==> src/rtl/rv_pkg.sv <==
// Shared types for the RV32 pipeline MEM stage: FSM states, exception causes, MEM/WB record.
package rv_pkg;

    localparam int unsigned XLEN = 32;

    typedef enum logic [1:0] {
        IDLE,
        REQ,
        RESP
    } mem_state_t;

    typedef enum logic [1:0] {
        EXC_NONE   = 2'd0,
        EXC_MIS_LD = 2'd1,
        EXC_MIS_ST = 2'd2,
        EXC_BUS    = 2'd3
    } exc_cause_t;

    typedef struct packed {
        logic [XLEN-1:0] read_data;
        logic [XLEN-1:0] alu_result;
        logic [4:0]      rd;
        logic            reg_write;
        logic            mem_to_reg;
        logic            exc_valid;
        exc_cause_t      exc_cause;
    } memwb_t;

endpackage

==> src/rtl/mem_stage_mem_wb.sv <==
// MEM/WB pipeline register; a bubble clears the whole record so nothing reaches write-back.
module mem_wb
    import rv_pkg::*;
(
    input  logic   clk,
    input  logic   reset,
    input  logic   bubble,
    input  memwb_t d,
    output memwb_t q
);

    // Capture the next MEM/WB record, or a cleared bubble while the stage is stalled.
    always_ff @(posedge clk or posedge reset) begin
        if (reset) begin
            q <= '0;
        end else if (bubble) begin
            q <= '0;
        end else begin
            q <= d;
        end
    end

endmodule

==> src/rtl/mem_stage.sv <==
// MEM stage: alignment check, data-bus handshake FSM, stall generation and MEM/WB register.
module mem_stage
    import rv_pkg::*;
#(
    parameter int ADDR_W = 32,
    parameter int DATA_W = 32
) (
    input  logic              clk,
    input  logic              reset,
    input  logic [ADDR_W-1:0] alu_result_in,
    input  logic [DATA_W-1:0] write_data_in,
    input  logic [4:0]        rd_in,
    input  logic              mem_read_in,
    input  logic              mem_write_in,
    input  logic              reg_write_in,
    input  logic              mem_to_reg_in,
    output logic              dmem_req,
    output logic              dmem_we,
    output logic [ADDR_W-1:0] dmem_addr,
    output logic [DATA_W-1:0] dmem_wdata,
    input  logic              dmem_gnt,
    input  logic              dmem_rvalid,
    input  logic [DATA_W-1:0] dmem_rdata,
    input  logic              dmem_err,
    output logic              stall_o,
    output logic [DATA_W-1:0] read_data_out,
    output logic [ADDR_W-1:0] alu_result_out,
    output logic [4:0]        rd_out,
    output logic              reg_write_out,
    output logic              mem_to_reg_out,
    output logic              exc_valid_out,
    output logic [1:0]        exc_cause_out
);

    mem_state_t state, state_next;
    memwb_t     wb_d, wb_q;

    logic mem_op, is_load, is_store, misaligned, aligned_op;
    logic req_c, done;

    // A simultaneous read and write is treated as a load.
    assign mem_op     = mem_read_in | mem_write_in;
    assign is_load    = mem_read_in;
    assign is_store   = mem_write_in & ~mem_read_in;
    assign misaligned = mem_op & (alu_result_in[1:0] != 2'b00);
    assign aligned_op = mem_op & ~misaligned;

    // FSM state register.
    always_ff @(posedge clk or posedge reset) begin
        if (reset) begin
            state <= IDLE;
        end else begin
            state <= state_next;
        end
    end

    // Next-state, bus request and completion decode.
    always_comb begin
        state_next = state;
        req_c      = 1'b0;
        done       = 1'b0;
        unique case (state)
            IDLE: begin
                if (aligned_op) begin
                    req_c = 1'b1;
                    if (dmem_gnt) begin
                        if (is_load) state_next = RESP;
                        else         done       = 1'b1;
                    end else begin
                        state_next = REQ;
                    end
                end
            end
            REQ: begin
                req_c = 1'b1;
                if (dmem_gnt) begin
                    if (is_load) begin
                        state_next = RESP;
                    end else begin
                        done       = 1'b1;
                        state_next = IDLE;
                    end
                end
            end
            RESP: begin
                if (dmem_rvalid) begin
                    done       = 1'b1;
                    state_next = IDLE;
                end
            end
            default: state_next = IDLE;
        endcase
    end

    // Reset gating makes the request and stall fall immediately, even mid-access.
    assign dmem_req   = req_c & ~reset;
    assign stall_o    = (aligned_op | (state != IDLE)) & ~done & ~reset;
    assign dmem_we    = is_store;
    assign dmem_addr  = {alu_result_in[ADDR_W-1:2], 2'b00};
    assign dmem_wdata = write_data_in;

    // Assemble the MEM/WB record for the current EX/MEM contents.
    always_comb begin
        wb_d            = '0;
        wb_d.alu_result = alu_result_in;
        wb_d.rd         = rd_in;
        wb_d.mem_to_reg = mem_to_reg_in;
        if (misaligned) begin
            wb_d.exc_valid = 1'b1;
            wb_d.exc_cause = is_load ? EXC_MIS_LD : EXC_MIS_ST;
        end else if (done) begin
            if (dmem_err) begin
                wb_d.exc_valid = 1'b1;
                wb_d.exc_cause = EXC_BUS;
            end else begin
                wb_d.reg_write = reg_write_in;
                if (is_load) wb_d.read_data = dmem_rdata;
            end
        end else begin
            wb_d.reg_write = reg_write_in;
        end
    end

    mem_wb u_mem_wb (
        .clk    (clk),
        .reset  (reset),
        .bubble (stall_o),
        .d      (wb_d),
        .q      (wb_q)
    );

    assign read_data_out  = wb_q.read_data;
    assign alu_result_out = wb_q.alu_result;
    assign rd_out         = wb_q.rd;
    assign reg_write_out  = wb_q.reg_write;
    assign mem_to_reg_out = wb_q.mem_to_reg;
    assign exc_valid_out  = wb_q.exc_valid;
    assign exc_cause_out  = wb_q.exc_cause;

endmodule

==> config.mk <==
export PLATFORM = ihp-sg13g2
export DESIGN_NAME = mem_stage
export DESIGN_NICKNAME = d
export VERILOG_FILES = /design/src/rtl/rv_pkg.sv /design/src/rtl/mem_stage_mem_wb.sv /design/src/rtl/mem_stage.sv
export SDC_FILE = /design/constraint.sdc
export NUM_CORES = 1
export LEC_CHECK = 0
export ABC_AREA = 1
export BUFFER_PORTS_ARGS = -buffer_cell sg13g2_buf_2
export CAP_MARGIN = 30
export CORE_MARGIN = 20
export CORE_UTILIZATION = 38
export DETAILED_ROUTE_END_ITERATION = 7
export PLACE_DENSITY = 0.8
export SYNTH_ARGS = -nofsm -noshare
export SYNTH_HDL_FRONTEND = slang
export SYNTH_SLANG_ARGS = --single-unit
==> constraint.sdc <==
create_clock -name clk -period 2.04 [get_ports clk]
set_input_delay 0.102 -clock clk [delete_from_list [all_inputs] [get_ports clk]]
set_output_delay 0.102 -clock clk [all_outputs]
set_load 0.01 [all_outputs]
==> ihp-sg13g2_excerpts/config.mk <==
# Some lines of ihp-sg13g2/config.mk
# A value set with ?= is a default, which the design's own settings replace.
export DONT_USE_CELLS += \
sg13g2_lgcp_1 \
sg13g2_sighold \
sg13g2_slgcp_1 \
sg13g2_dfrbp_2
export IO_PLACER_V ?= Metal2
export IO_PLACER_H ?= Metal3
export MIN_ROUTING_LAYER    ?= Metal2
export MAX_ROUTING_LAYER    ?= Metal5
==> ihp-sg13g2_excerpts/tech.lef <==
# Some lines of ihp-sg13g2/lef/sg13g2_tech.lef
LAYER Metal1
  TYPE ROUTING ;
  DIRECTION HORIZONTAL ;
  PITCH 0.42 ;
  WIDTH 0.16 ;
END Metal1
LAYER Metal2
  TYPE ROUTING ;
  DIRECTION VERTICAL ;
  PITCH 0.48 ;
  WIDTH 0.20 ;
END Metal2
LAYER Metal3
  TYPE ROUTING ;
  DIRECTION HORIZONTAL ;
  PITCH 0.42 ;
  WIDTH 0.20 ;
END Metal3
LAYER Metal4
  TYPE ROUTING ;
  DIRECTION VERTICAL ;
  PITCH 0.48 ;
  WIDTH 0.20 ;
END Metal4
LAYER Metal5
  TYPE ROUTING ;
  DIRECTION HORIZONTAL ;
  PITCH 0.42 ;
  WIDTH 0.20 ;
END Metal5
# Some lines of ihp-sg13g2/lef/sg13g2_stdcell.lef
SITE CoreSite
  CLASS CORE ;
  SIZE 0.48 BY 3.78 ;
END CoreSite
==> ihp-sg13g2_excerpts/setRC.tcl <==
# Some lines of ihp-sg13g2/setRC.tcl
# kohm/um and pF/um, for estimates until the routed wires are extracted.
set_layer_rc -layer Metal2 -resistance 2.53519E-03 -capacitance 1.69121E-04
set_layer_rc -layer Metal3 -resistance 1.54329E-03 -capacitance 1.82832E-04
set_layer_rc -layer Metal4 -resistance 6.31424E-04 -capacitance 1.66454E-04
set_layer_rc -layer Metal5 -resistance 6.84051E-04 -capacitance 8.57431E-05
set_wire_rc -signal -resistance 2.07259E-03 -capacitance 1.73072E-04
set_wire_rc -clock -resistance 2.48603E-03 -capacitance 1.44812E-04
==> ihp-sg13g2_excerpts/cells.lib <==
/* Excerpt of the cell library that the flow read, with its values unchanged. Cells: for some kinds
   of gate, the type with the most total area after synthesis of the first run. It also covers part
   of the worst setup path after layout of the first run. Some of that path's arcs have their delay
   table, in full. Everything else is left out. */
/* ihp-sg13g2/lib/sg13g2_stdcell_typ_1p20V_25C.lib */
library (sg13g2_stdcell_typ_1p20V_25C) {
  delay_model : table_lookup;
  capacitive_load_unit (1,pf);
  leakage_power_unit : "1pW";
  time_unit : "1ns";
  voltage_unit : "1V";
  nom_temperature : 25;
  nom_voltage : 1.2;
  operating_conditions (sg13g2_stdcell_typ_1p20V_25C) {
    process : 1;
    temperature : 25;
    voltage : 1.2;
  }
  lu_table_template (TIMING_DELAY_7x7ds1) {
    variable_1 : input_net_transition;
    variable_2 : total_output_net_capacitance;
  }
  cell (sg13g2_buf_1) {
    area : 7.2576;
    cell_leakage_power : 110.317;
    pin (X) {
      direction : "output";
      function : "A";
    }
    pin (A) {
      direction : "input";
      capacitance : 0.00226339;
    }
  }
  cell (sg13g2_buf_2) {
    area : 9.072;
    pin (X) {
      direction : "output";
      function : "A";
      timing () {
        related_pin : "A";
        timing_sense : positive_unate;
        timing_type : combinational;
        cell_rise (TIMING_DELAY_7x7ds1) {
          index_1 ("0.0186, 0.0966, 0.174, 0.3294, 0.6408, 1.263, 2.5074");
          index_2 ("0.001, 0.0468, 0.078, 0.1296, 0.216, 0.36, 0.6");
          values ( \
            "0.0560683, 0.126202, 0.169967, 0.241918, 0.362315, 0.562233, 0.895548", \
            "0.0935084, 0.164723, 0.20844, 0.280341, 0.400506, 0.601202, 0.934418", \
            "0.117733, 0.190429, 0.234213, 0.306203, 0.42641, 0.626761, 0.960431", \
            "0.152792, 0.229717, 0.272788, 0.344359, 0.46425, 0.664215, 0.997503", \
            "0.200937, 0.287749, 0.330368, 0.401223, 0.520785, 0.719891, 1.05289", \
            "0.26609, 0.368462, 0.411913, 0.48229, 0.601108, 0.800279, 1.13212", \
            "0.354724, 0.48041, 0.528316, 0.600564, 0.719995, 0.917843, 1.24889" \
          );
        }
      }
    }
    pin (A) {
      direction : "input";
      capacitance : 0.00261926;
    }
  }
  cell (sg13g2_dfrbpq_1) {
    area : 48.9888;
    cell_leakage_power : 510.516;
    pin (Q) {
      direction : "output";
      function : "IQ";
    }
    pin (CLK) {
      direction : "input";
      capacitance : 0.00276968;
    }
    pin (D) {
      direction : "input";
      capacitance : 0.00141962;
    }
    pin (RESET_B) {
      direction : "input";
      capacitance : 0.00508666;
    }
    ff (IQ,IQN) {
      clear : "RESET_B'";
      clocked_on : "CLK";
      next_state : "D";
    }
  }
  cell (sg13g2_inv_1) {
    area : 5.4432;
    cell_leakage_power : 63.0032;
    pin (Y) {
      direction : "output";
      function : "!(A)";
    }
    pin (A) {
      direction : "input";
      capacitance : 0.00286745;
    }
  }
  cell (sg13g2_nor2_2) {
    area : 10.8864;
    pin (Y) {
      direction : "output";
      function : "!(A+B)";
      timing () {
        related_pin : "A";
        timing_sense : negative_unate;
        timing_type : combinational;
        cell_rise (TIMING_DELAY_7x7ds1) {
          index_1 ("0.0186, 0.0966, 0.174, 0.3294, 0.6408, 1.263, 2.5074");
          index_2 ("0.001, 0.0234, 0.039, 0.0648, 0.108, 0.18, 0.3");
          values ( \
            "0.0393946, 0.106203, 0.15156, 0.226241, 0.351065, 0.55913, 0.905332", \
            "0.0627281, 0.136898, 0.183051, 0.258155, 0.383367, 0.591488, 0.938075", \
            "0.0745904, 0.16073, 0.209575, 0.286174, 0.411712, 0.620061, 0.966714", \
            "0.0886413, 0.198483, 0.254663, 0.338018, 0.468399, 0.678387, 1.02547", \
            "0.103554, 0.253653, 0.325128, 0.424193, 0.570256, 0.792368, 1.14477", \
            "0.12346, 0.326083, 0.422011, 0.551189, 0.728166, 0.984079, 1.36435", \
            "0.151259, 0.4223, 0.551574, 0.725507, 0.961217, 1.27751, 1.72753" \
          );
        }
      }
    }
    pin (A) {
      direction : "input";
      capacitance : 0.00580332;
    }
    pin (B) {
      direction : "input";
      capacitance : 0.00560432;
    }
  }
  cell (sg13g2_nor2b_2) {
    area : 12.7008;
    cell_leakage_power : 219.031;
    pin (Y) {
      direction : "output";
      function : "!(A+!B_N)";
    }
    pin (A) {
      direction : "input";
      capacitance : 0.00567165;
    }
    pin (B_N) {
      direction : "input";
      capacitance : 0.00268047;
    }
  }
}
======== Word-level counts from Yosys, hierarchy flattened ========
Cells that the tools add are included.
storage, ports and cells
  register bits after elaboration ......... 76
  input bits .............................. 110
  output and inout port bits .............. 141
  logic and storage cells ................. 56
operators by class
  equal/unequal tests ..................... 6
  multiplexer cells ....................... 26
  bitwise gates (word level) .............. 12
  reductions and logical operators ........ 4
operators by type and width
  operator                                                               count
  32-bit 2-to-1 mux                                                      4
  74-bit 2-to-1 mux                                                      1
  2-bit 2-to-1 mux                                                       7
  3-bit 2-to-1 mux                                                       3
  1-bit 2-to-1 mux                                                       8
  1-bit bitwise AND                                                      6
  2-bit != test, second input constant                                   3
  2-bit case mux with 3 select lines                                     1
  1-bit NOT                                                              4
  4-bit AND reduction                                                    1
  2-bit nonzero test                                                     2
  3-bit != test, second input constant                                   1
  1-bit case mux with 3 select lines                                     1
  2-bit by 1-bit equality test with 1-bit output, second input constant  1
  2-bit equality test, second input constant                             1
  2-bit logical NOT                                                      1
  1-bit bitwise OR                                                       2
  1-bit case mux with 2 select lines                                     1

======== Longest topological paths before layout ========
Gate-level depths: netlist of the first run.
  depth in word-level cells ............... 10
  mapped depth ............................ 9
  depth with buffers taken out ............ 9

======== By module ========
A second synthesis of the first run with hierarchy kept.
second synthesis, totals
  cell total of the unflattened synthesis .. 409
  area, all modules ....................... 6,807.6 um2
by module, submodules not included
  module     instances  cells each  area each (um2)  seq. area each (um2)
  mem_wb     1          231         5,120.2          3,625.2
  mem_stage  1          178         1,687.4          98.0

======== Worst setup path before layout of the first run ========
No wires, ideal clock.
  path type ............................... input -> register
  start ................................... input port reset
  end ..................................... register u_mem_wb.q[4] (netlist name)
  arrival time ............................ 1,848 ps
  data required time ...................... 1,922 ps
  path slack .............................. 74 ps
  stages on the path ...................... 5
  buffers on the path ..................... 1
  cell sequence ........................... inv_1 > nand2_1 > nor2_2 > buf_8 > nor2_2
on the way
  cells in the longest elaborated chain, start to end .. 3
RTL lines
  item                  RTL line                RTL
  from (decl)           mem_stage.sv:9          input logic reset,
  1-bit NOT             mem_stage.sv:97         assign stall_o = (aligned_op | (state != IDLE)) & ~done & ~reset;
  1-bit bitwise AND     mem_stage.sv:97
  74-bit 2-to-1 mux     mem_stage_mem_wb.sv:16  end else if (bubble) begin
  to (signal assigned)  mem_stage_mem_wb.sv:15  q <= '0;
  to (signal assigned)  mem_stage_mem_wb.sv:17  q <= '0;
  to (signal assigned)  mem_stage_mem_wb.sv:19  q <= d;
  to (decl)             mem_stage_mem_wb.sv:9   output memwb_t q
Every way passes these cells.
A chain may end at the register's enable or synchronous reset.

======== Final worst setup path of the first run ========
  start ................................... input port alu_result_in[1]
  end ..................................... output port stall_o
on the way
  cells in the longest elaborated chain, start to end .. 9
  elaborated cells on any way between the ends .. 10
  classes of those cells .................. mux: 2; bitwise: 7; reduce/logical: 1
RTL lines
  item                                RTL line         RTL
  from (decl)                         mem_stage.sv:10  input logic [ADDR_W-1:0] alu_result_in,
  2-bit nonzero test (*)              mem_stage.sv:45  assign misaligned = mem_op & (alu_result_in[1:0] != 2'b00);
  1-bit bitwise AND (*)               mem_stage.sv:45
  1-bit NOT (*)                       mem_stage.sv:46  assign aligned_op = mem_op & ~misaligned;
  1-bit bitwise AND (*)               mem_stage.sv:46
  1-bit 2-to-1 mux                    mem_stage.sv:64  if (aligned_op) begin
  1-bit case mux with 3 select lines  mem_stage.sv:62  unique case (state)
  1-bit NOT                           mem_stage.sv:97
  1-bit bitwise AND (*) (2 in a row)  mem_stage.sv:97
  to (decl)                           mem_stage.sv:25  output logic stall_o,
Mark *: on every way between the ends. The rest lies on a longest branch, timed or not.

======== Use of the excerpt's cells after synthesis of the first run ========
instances and area
  library cell                   count  total area (um2)
  dfrbpq_1                       76     3,723.1
  buf_1                          68     493.5
  nor2b_2                        38     482.6
  inv_1                          38     206.8
  nor2_2                         3      32.7
  types not in the excerpt (13)  71     713.1
  all cells                      294    5,651.9

======== Worst setup path after layout of the first run, arc by arc ========
Loads are pin plus wire capacitance. Wire resistance can move a delay away from a plain table lookup.
start of the path
  path type ............................... input -> output
  arrival at the input port ............... 0.1020 ns
arcs
  library cell   pins    transitions   wire delay to the input (ns)  input slew (ns)  output load (pF)  arc delay (ns)
  dlygate4sd3_1  A to X  fall to fall  0.0001                        0.0002           0.0111            0.3839
  buf_2          A to X  fall to fall  0.0002                        0.0609           0.0101            0.0930
  nor2_2         A to Y  fall to rise  0.0001                        0.0292           0.0145            0.0834
  nand2_2        B to Y  rise to fall  0.0001                        0.0762           0.0100            0.0727
  nand3_1        A to Y  fall to rise  0.0000                        0.0456           0.0070            0.0527
  nand2_1        A to Y  rise to fall  0.0000                        0.0582           0.0062            0.0659
  nor2_2         A to Y  fall to rise  0.0000                        0.0521           0.0226            0.1169
  buf_1          A to X  rise to rise  0.0002                        0.1130           0.0309            0.1743
  buf_2          A to X  rise to rise  0.0007                        0.1318           0.0156            0.1273
at the end point
  arrival time ............................ 1.2741 ns
  data required time ...................... 1.9380 ns
  path slack .............................. 0.6639 ns

==> out/results.tsv, run 1 <==
metric	value	unit
pin count of the biggest net entering global routing	17	
first-pass detailed-route iteration total	4	
Die X	162	µm
final WL	15.5	mm
GR Overflow Total	0	
Unique masters post-synth	18	
area share of the largest cell type after synthesis	65.9	%
Tcrit/Tclk final	67.5	%
power per cell area	465	nW/µm²
synth-to-layout area growth	50.5	%
Yosys reg bits	76	
Post-CTS Setup Bufs	0	
max-fanout violation count	1	
Synth Area per Inst	19.2	µm²
commonest cells after routing, fill and taps aside	184 x buf_2, 76 x dfrbpq_1, 74 x dlygate4sd3_1, 42 x inv_1, 38 x nor2b_2	
Iter 0 DRT Violations	112	
Slew headroom	90.1	%
critical path data required time	1940	ps
Yosys warning total	1	
Die Span Y	162	µm
row count	31	
Worst-Skew Late Latency	330	ps
Post-Syn Instances	294	
leakage	0.437	µW
Reg clk slew, reported paths	30	ps
CTS sink cnt	76	
core region area	14200	µm²
CTS tree	done	
Taps Inserted	0	
via count	2607	
first-pass GRT wire length	22.1	mm
leading area contributor after synthesis	dfrbpq_1	
CTS Buf Count	17	
worst-path maximum fanout	7	
Worst setup SP type	primary input	
Post-DP HPWL	11.2	mm
initial antenna violation count	0	
Crit Reg-Reg Startpoint	state[0]$_DFFE_PP0P_	
Vias/cell	4.97	
die area	26200	µm²
hold path start	mem_read_in	
placed cells	430	
CP Capture Type	output port	
Routed wire per std cell	29.6	µm
Setup TNS	0	ps
CP Class	primary input to output port	
main area contributors after synthesis	dfrbpq_1 66%, buf_1 8.7%, nor2b_2 8.5%	
post-route ant nets	0	
H-tree depth	4	
worst path arrival time	1270	ps
vias in the first global route	2675	
DRC viols	0	
failing checks	max-fanout violations	
Fin. Hold Viols	0	
Final setup viols	0	
Starting Density	39.7	%
share of post-route cells with drive strength above 1	47.2	%
VDD IR max	6.82	mV
Peak Freq	727	MHz
Post-Synthesis Cell Area	5650	µm²
CP startpoint	alu_result_in[1]	
IO Count	251	
number of max-cap violations	0	
Final #Nets	633	
max-slew violations	0	
status	finished, violations left	
RSZ-0062 raised after global routing	no	
Bufs on Longest Clock Path	2	
RD Place Congestion	0.589	
worst slew pin tran	248	ps
gr usage total	7.92	%
commonest non-fill, non-tap cell in the layout	buf_2	
Port Buffers	184	
Tmin final	1380	ps
worst clock skew	7.08	ps
antenna diode count	0	
Root Buffer	buf_4	
post-synthesis sequential area ratio	65.9	%
post-CTS sizing	0	
fin cells	525	
HP Class	primary input to flop	
-- per-layer routing --
metal | track usage, % | wire length (µm) | vias to the layer above
Metal5 | 0 | 0 | -
Metal4 | 0.452 | 405 | 0
Metal3 | 10.2 | 5710 | 59
Metal2 | 22.7 | 9410 | 1195
Metal1 | - | - | 1353
-- per-stage QoR --
step	instance area, µm²	hold slack [ps]	setup WS [ps]	total power (µW)	utilization [%]
2_1_floorplan	5660	160	74.1	2690	-
3_3_place_gp	6890	204	840	2880	48.4
3_5_place_dp	6890	204	774	2900	48.4
4_1_cts	8510	1.87	659	3970	59.8
5_1_grt	8510	11.6	579	4100	59.8
6_report	8510	11.3	664	3950	59.8
-- area by class of cell --
| type | count | area, µm² |
|---|---|---|
| clock buffer | 17 | 392 |
| clock inverter | 4 | 21.8 |
| fill | 710 | 5720 |
| inverter | 40 | 221 |
| multi-input combinational | 102 | 1070 |
| sequential | 76 | 3720 |
| tie | 2 | 14.5 |
| timing repair buffer | 284 | 3070 |
-- cells by family (layout without fill, tap and decap cells) --
logic type | Yosys count | after routing | synth area share, %
buf+inv | 115 | 345 | 15.1
simple gates | 99 | 99 | 18.4
flops | 76 | 76 | 65.9
compound gates | 3 | 3 | 0.482
other cells | 1 | 2 | 0.128
-- critical path, cell delays in order --
cell and delay [ps]:
dlygate4sd3_1 380, buf_2 90, nor2_2 80, nand2_2 70
nand3_1 50, nand2_1 70, nor2_2 120, buf_1 170
buf_2 130
-- synthesized netlist by cell type --
library cell / number
dfrbpq_1: 76
buf_1: 68
inv_1: 38
nor2b_2: 38
nor3_1: 34
nand2_1: 8
nand3_1: 5
buf_8: 4
nand2_2: 4
a21oi_1: 3
buf_4: 3
nor2_1: 3
nor2_2: 3
inv_2: 2
nand3b_1: 2
and3_1: 1
nand4_1: 1
tielo: 1
-- worst paths after layout --
path / slack [ps] / end / depth (start not counted)
min in group asynchronous: 230 / u_mem_wb.q[31]$_DFF_PP0_ / 3
worst max register to register: 830 / u_mem_wb.q[40]$_DFF_PP0_ / 8
worst min-delay path: 10 / u_mem_wb.q[0]$_DFF_PP0_ / 3
max in group asynchronous: 1230 / u_mem_wb.q[41]$_DFF_PP0_ / 5
worst min register to register: 320 / state[0]$_DFFE_PP0P_ / 1
worst max-delay path: 660 / stall_o / 9
-- state kept, by name (all words and copies together), names as in the netlist --
signal and cells:
u_mem_wb.q 74, state 2
-- power by group --
part / switching, µW / total (µW) / internal, µW
Combinational: 362 / 684 / 321
Clock: 381 / 977 / 596
Sequential: 36.8 / 2290 / 2260
Total: 780 / 3950 / 3170
-- repair_timing --
item,in CTS,in global routing
endpoints found under the hold margin,76,0
setup endpoints to repair,0,0
hold buffers,74,0
Note: power is estimated with default switching activity, not from simulation.
==> run 2: changes to the inputs <==
==> constraint.sdc (replaced) <==
create_clock -name clk -period 1.1 [get_ports clk]
set_input_delay 0.055 -clock clk [delete_from_list [all_inputs] [get_ports clk]]
set_output_delay 0.055 -clock clk [all_outputs]
set_load 0.01 [all_outputs]
==> run 2 against run 1 <==
Compared with the run above:
- the flow still finishes with violations (max-fanout violations)
- critical path type is now flop to output port
- combinational power increased by 120%
- global-route usage increased by 0.14 points
- critical path depth fell by 2
- utilization is 2.2 points higher
- clock-buffer cell count unchanged
- sequential share of layout area decreased by 1.5 points
- sequential power rose by 86%
- clock skew fell by 2.4 ps
- cell count increased by 3.8%
- first-iteration DRC count is 7.1% higher
- final area rose by 3.7%
- power increased by 92%
==> out/results.tsv, run 2 (synthesized netlist as in run 1, its figures left out) <==
metric	value	unit	change
status	finished, violations left		
failing checks	max-fanout violations		
HP Class	primary input to flop		
Peak Freq	922	MHz	
wl on Metal2	9.54	mm	+1.3%
antenna diode count	0		unchanged
vias in the first global route	2709		+1.3%
final WL	16.1	mm	+3.5%
critical path data required time	1040	ps	-900 ps
Worst setup SP type	flop		
Reg clk slew, reported paths	30	ps	about the same
share of post-route cells with drive strength above 1	49.2	%	+1.9 points
Int Pwr	6090	µW	+92%
power per cell area	862	nW/µm²	+85%
Starting Density	39.7	%	unchanged
Port Buffers	184		unchanged
CP Class	flop to output port		
Post-DP HPWL	11.5	mm	+2.8%
Final #Nets	653		+3.2%
worst path arrival time	1030	ps	-240 ps
Clk pwr share	23.9	%	-0.8 points
first-pass detailed-route iteration total	4		unchanged
worst-path maximum fanout	5		-2
RSZ-0062 raised after global routing	yes		
via count	2706		+3.8%
worst slew pin tran	235	ps	-13.0 ps
CP Capture Type	output port		
cell area after layout	8820	µm²	+3.7%
core region area	14200	µm²	unchanged
Sw Ratio	20.0	%	+0.27 points
Routed wire per std cell	29.5	µm	-0.26%
synth-to-layout area growth	56.1	%	
H-tree depth	4		unchanged
Largest Register	u_mem_wb.q		
Worst-Skew Late Latency	330	ps	about the same
commonest cells after routing, fill and taps aside	186 x buf_2, 75 x dlygate4sd3_1, 75 x dfrbpq_1, 38 x inv_1, 38 x nor2b_2		
worst clock skew	4.65	ps	-2.43 ps
IO Count	251		unchanged
row count	31		unchanged
Top Registers	u_mem_wb.q: 74 flops, state: 2 flops		
Die X	162	µm	unchanged
Tcrit/Tclk final	98.6	%	
post-route ant nets	0		unchanged
Final setup viols	0		unchanged
max reg flops	74		unchanged
die area	26200	µm²	unchanged
Tmin final	1090	ps	
CTS sink cnt	76		unchanged
Flop pwr share	56.1	%	-1.9 points
RD Place Congestion	0.580		-1.6%
Comb pwr share	20.1	%	+2.8 points
Metal3 WL post-DR	5.94	mm	+4.0%
CTS tree	done		
WL Metal4	607	µm	+50%
Min-Delay Path Depth	4		+1
Hold Slack	49.1	ps	+37.8 ps
Bufs on Longest Clock Path	2		unchanged
max-fanout violation count	1		unchanged
Fin. Hold Viols	0		unchanged
leakage	0.431	µW	-1.3%
switching pwr	1520	µW	+95%
DRC viols	0		unchanged
number of max-cap violations	0		unchanged
CTS Buf Count	17		unchanged
R2R depth	8		unchanged
Die Span Y	162	µm	unchanged
Vias/cell	4.97		about the same
commonest non-fill, non-tap cell in the layout	buf_2		
max-slew violations	0		unchanged
pin count of the biggest net entering global routing	17		unchanged
area post-placement	7010	µm²	+1.8%
GR Overflow Total	0		unchanged
gr usage total	8.07	%	+0.14 points
Iter 0 DRT Violations	120		+7.1%
first-pass GRT wire length	22.5	mm	+1.6%
Slew headroom	90.6	%	+0.52 points
initial antenna violation count	0		unchanged
Root Buffer	buf_4		
VDD IR max	10.8	mV	+59%
Taps Inserted	0		unchanged
-- run 2: cell count changes in the layout (fill, tap and decap cells not counted), sizes merged --
cell and change:
dlygate4sd3 +1, buf +19
-- run 2: metrics by stage --
step | total power (µW) | instances | worst slack [ps] | util [%] | setup TNS (ps)
2_1_floorplan | 4970 | 295 | 136 | - | 0
3_3_place_gp | 5410 | 439 | 84.4 | 49.2 | 0
3_5_place_dp | 5460 | 439 | 31.1 | 49.2 | 0
4_1_cts | 7540 | 543 | 4.29 | 61.5 | 0
5_1_grt | 7860 | 545 | -60.5 | 62.0 | -62.5
6_report | 7610 | 545 | 14.9 | 62.0 | 0
-- run 2: final timing paths --
| path | slack (ps) | from | end |
|---|---|---|---|
| max | 10 | state[1]$_DFFE_PP0P_ | stall_o |
| min | 50 | mem_read_in | u_mem_wb.q[0]$_DFF_PP0_ |
| max reg2reg | 80 | state[1]$_DFFE_PP0P_ | u_mem_wb.q[27]$_DFF_PP0_ |
| min reg2reg | 300 | state[1]$_DFFE_PP0P_ | state[0]$_DFFE_PP0P_ |
| max in group asynchronous | 580 | reset | u_mem_wb.q[50]$_DFF_PP0_ |
| min in group asynchronous | 90 | reset | u_mem_wb.q[23]$_DFF_PP0_ |
-- run 2: power groups by stage --
stage	clock (µW)	combinational [µW]	sequential (µW)
floorplan	0	619	4350
global placement	0	1140	4280
detailed placement	0	1170	4290
CTS	1840	1440	4260
global route	1950	1630	4280
finish	1810	1530	4260
-- run 2: area by class of cell --
cell class | count | area [µm²]
timing repair buffer | 304 | 3350
sequential | 76 | 3720
inverter | 40 | 232
clock buffer | 17 | 392
clock inverter | 4 | 21.8
fill | 655 | 5410
multi-input combinational | 102 | 1080
tie | 2 | 14.5
-- run 2: what timing repair did --
item,CTS,global route
endpoints found under the setup margin,1,48
hold buffers,75,0
setup buffers,8,4
pin swaps,2,3
cloned,0,0
hold endpoints to repair,76,0
resized for setup,9,8
-- run 2: worst max-delay path: stages (launching register included) --
cell and delay, ps:
dfrbpq_2 210, inv_2 50, nand3_1 60, nand2_1 70, nor2_2 90, buf_8 100
buf_16 70, buf_8 60
-- run 2: routing by layer --
layer | part of all wire (%) | global-route usage (%) | vias to the layer above
Metal5 | 0.0062 | 0 | -
Metal4 | 3.8 | 0.452 | 2
Metal1 | - | - | 1396
Metal3 | 37 | 10.7 | 93
Metal2 | 59 | 22.6 | 1215
==> run 3: changes to the inputs <==
--- a/config.mk
+++ b/config.mk
@@ -8,7 +8,7 @@
 export ABC_AREA = 1
 export BUFFER_PORTS_ARGS = -buffer_cell sg13g2_buf_2
 export CAP_MARGIN = 30
-export CORE_MARGIN = 20
+export CORE_MARGIN = 24
 export CORE_UTILIZATION = 38
 export DETAILED_ROUTE_END_ITERATION = 7
 export PLACE_DENSITY = 0.8
==> run 3 against run 2 <==
Compared with the run above:
- the flow still finishes with violations (max-fanout violations)
- sequential power about the same
- critical path type unchanged
- register-to-register slack improved by 30 ps
- global-route usage decreased by 0.46 points
- largest power group unchanged
- utilization decreased by 0.27 points
- clock power about the same
- critical endpoint unchanged
- wire length increased by 2.5%
- clock-buffer cell count unchanged
- sequential share of layout area about the same
==> out/results.tsv, run 3 (synthesized netlist as in run 1, its figures left out) <==
metric	value	unit	change
status	finished, violations left		
failing checks	max-fanout violations		
Reg clk slew, reported paths	30	ps	about the same
Tcrit/Tclk final	96.8	%	-1.9 points
Starting Density	39.6	%	-0.16 points
Worst setup SP type	flop		
Bufs on Longest Clock Path	2		unchanged
Fin. Hold Viols	0		unchanged
placed cells	436		-0.68%
Vias/cell	4.99		+0.55%
via count	2726		+0.74%
first-pass detailed-route iteration total	4		unchanged
HP Class	primary input to flop		
leakage	0.430	µW	-0.26%
Worst-Skew Late Latency	330	ps	about the same
wl on Metal2	10.1	mm	+5.6%
slowest cell on the critical path	dfrbpq_1		
Worst Path Buf+Inv	4		unchanged
Final setup viols	0		unchanged
RSZ-0062 raised after global routing	yes		
Routed wire per std cell	30.2	µm	+2.3%
WL Metal4	510	µm	-16%
Final #Nets	654		+0.15%
switching pwr	1520	µW	-0.28%
Sw Ratio	19.9	%	-0.054 points
vias in the first global route	2841		+4.9%
antenna diode count	0		unchanged
RD Place Congestion	0.596		+2.8%
DRC viols	0		unchanged
largest stage delay on the critical path	180	ps	-30 ps
Taps Inserted	0		unchanged
final WL	16.5	mm	+2.5%
max-fanout violation count	1		unchanged
row count	31		unchanged
critical path data required time	1040	ps	about the same
FILL cells	692		+5.6%
worst path arrival time	1010	ps	-20 ps
CP top delay family	buffers and inverters		
commonest non-fill, non-tap cell in the layout	buf_2		
Comb pwr share	20.1	%	about the same
IO Count	251		unchanged
CTS Buf Count	17		unchanged
worst slew pin tran	229	ps	-5.99 ps
core region area	14300	µm²	+0.40%
Post-DP HPWL	11.9	mm	+3.7%
Iter 0 DRT Violations	103		-14%
total power	7600	µW	about the same
worst clock skew	5.90	ps	+1.25 ps
Top Registers	u_mem_wb.q: 74 flops, state: 2 flops		
Hold Slack	10.2	ps	-38.9 ps
synth-to-layout area growth	56.0	%	about the same
die area	28900	µm²	+10%
CTS tree	done		
Root Buffer	buf_4		
Slew headroom	90.8	%	+0.24 points
gr usage total	7.61	%	-0.46 points
max layer used	Metal4		
first-pass GRT wire length	23.1	mm	+3.1%
number of max-cap violations	0		unchanged
cell area after layout	8820	µm²	about the same
max reg flops	74		unchanged
CP Class	flop to output port		
Tmin final	1060	ps	-20.4 ps
initial antenna violation count	0		unchanged
Largest Register	u_mem_wb.q		
post-route ant nets	0		unchanged
max-slew violations	0		unchanged
CP Capture Type	output port		
power per cell area	862	nW/µm²	about the same
area post-placement	7020	µm²	+0.21%
Die Span Y	170	µm	+4.9%
commonest cells after routing, fill and taps aside	188 x buf_2, 76 x dlygate4sd3_1, 75 x dfrbpq_1, 38 x inv_1, 38 x nor2b_2		
Peak Freq	939	MHz	+1.9%
crit path cell chain	inv_2 > nand2_2 > nand3_1 > nand2_2 > nor2_2 > buf_8 > buf_16 > buf_8		
Finished Core Util	61.7	%	-0.27 points
pin count of the biggest net entering global routing	17		unchanged
Port Buffers	184		unchanged
GR Overflow Total	0		unchanged
Flop pwr share	56.0	%	about the same
Clk pwr share	23.9	%	about the same
Die X	170	µm	+4.9%
CTS sink cnt	76		unchanged
worst-path maximum fanout	5		unchanged
H-tree depth	4		unchanged
Int Pwr	6090	µW	about the same
fin cells	546		+0.18%
Metal3 WL post-DR	5.90	mm	-0.56%
share of post-route cells with drive strength above 1	48.2	%	-1.0 points
VDD IR max	11.7	mV	+8.2%
## run 3: cell types whose count changed in the layout (fill, tap and decap cells not counted)
| cell | change |
|---|---|
| buf_4 | -8 |
| buf_1 | +3 |
| buf_8 | +3 |
| buf_2 | +2 |
| nor3_1 | +2 |
| nor3_2 | -2 |
| dlygate4sd3_1 | +1 |
## run 3: cell type report
class | instances | area [µm²] | share of cell area, %
repair buffers | 305 | 3360 | 38.1
clock inverters | 4 | 21.8 | 0.247
multi-input cells | 102 | 1070 | 12.1
tie cells | 2 | 14.5 | 0.165
inverters | 40 | 232 | 2.63
clock buffers | 17 | 392 | 4.44
flip-flops and latches | 76 | 3720 | 42.2
## run 3: power by group through the flow
stage	sequential [µW]	clock, µW	combinational (µW)
after floorplan	4350	0	619
after global placement	4280	0	1210
after detailed placement	4290	0	1240
after CTS	4260	1860	1490
after global routing	4270	1990	1660
final	4250	1820	1530
## run 3: worst paths after layout
check                                startpoint                       end  slack [ps]  cells past startpoint
hold / removal                     mem_write_in   u_mem_wb.q[1]$_DFF_PP0_          10                      5
min in group asynchronous                 reset  u_mem_wb.q[25]$_DFF_PP0_         340                      3
setup / recovery           state[0]$_DFFE_PP0P_                   stall_o          40                      8
setup reg to reg           state[0]$_DFFE_PP0P_   u_mem_wb.q[5]$_DFF_PP0_         110                      8
hold reg to reg            state[1]$_DFFE_PP0P_      state[1]$_DFFE_PP0P_         360                      3
max in group asynchronous                 reset  u_mem_wb.q[38]$_DFF_PP0_         310                      5
## run 3: worst register-to-register path: cells and delay by family, from the launching register on
kind                   cells  stage delay, ps
and+or+nand+nor            5             310
DFF                        1             180
buffers and inverters      3             380
## run 3: repair_timing
item / CTS / global route
pin swaps: 3 / 1
endpoints found under the setup margin: 1 / 20
resized for setup: 6 / 2
gates cloned: 0 / 0
hold buffers: 76 / 0
hold endpoints to repair: 78 / 0
setup buffers: 6 / 7
## run 3: per-stage QoR
step,setup slack [ps],TNS [ps]
global placement,134,0
global route,-63.7,-63.7
floorplan,136,0
detailed placement,72.6,0
CTS,-3.48,-3.48
finish,35.3,0
## run 3: metal layers
layer	vias to the layer above	GRT usage [%]
Metal5	-	0
Metal2	1237	21.5
Metal1	1398	-
Metal3	91	9.87
Metal4	0	0.516
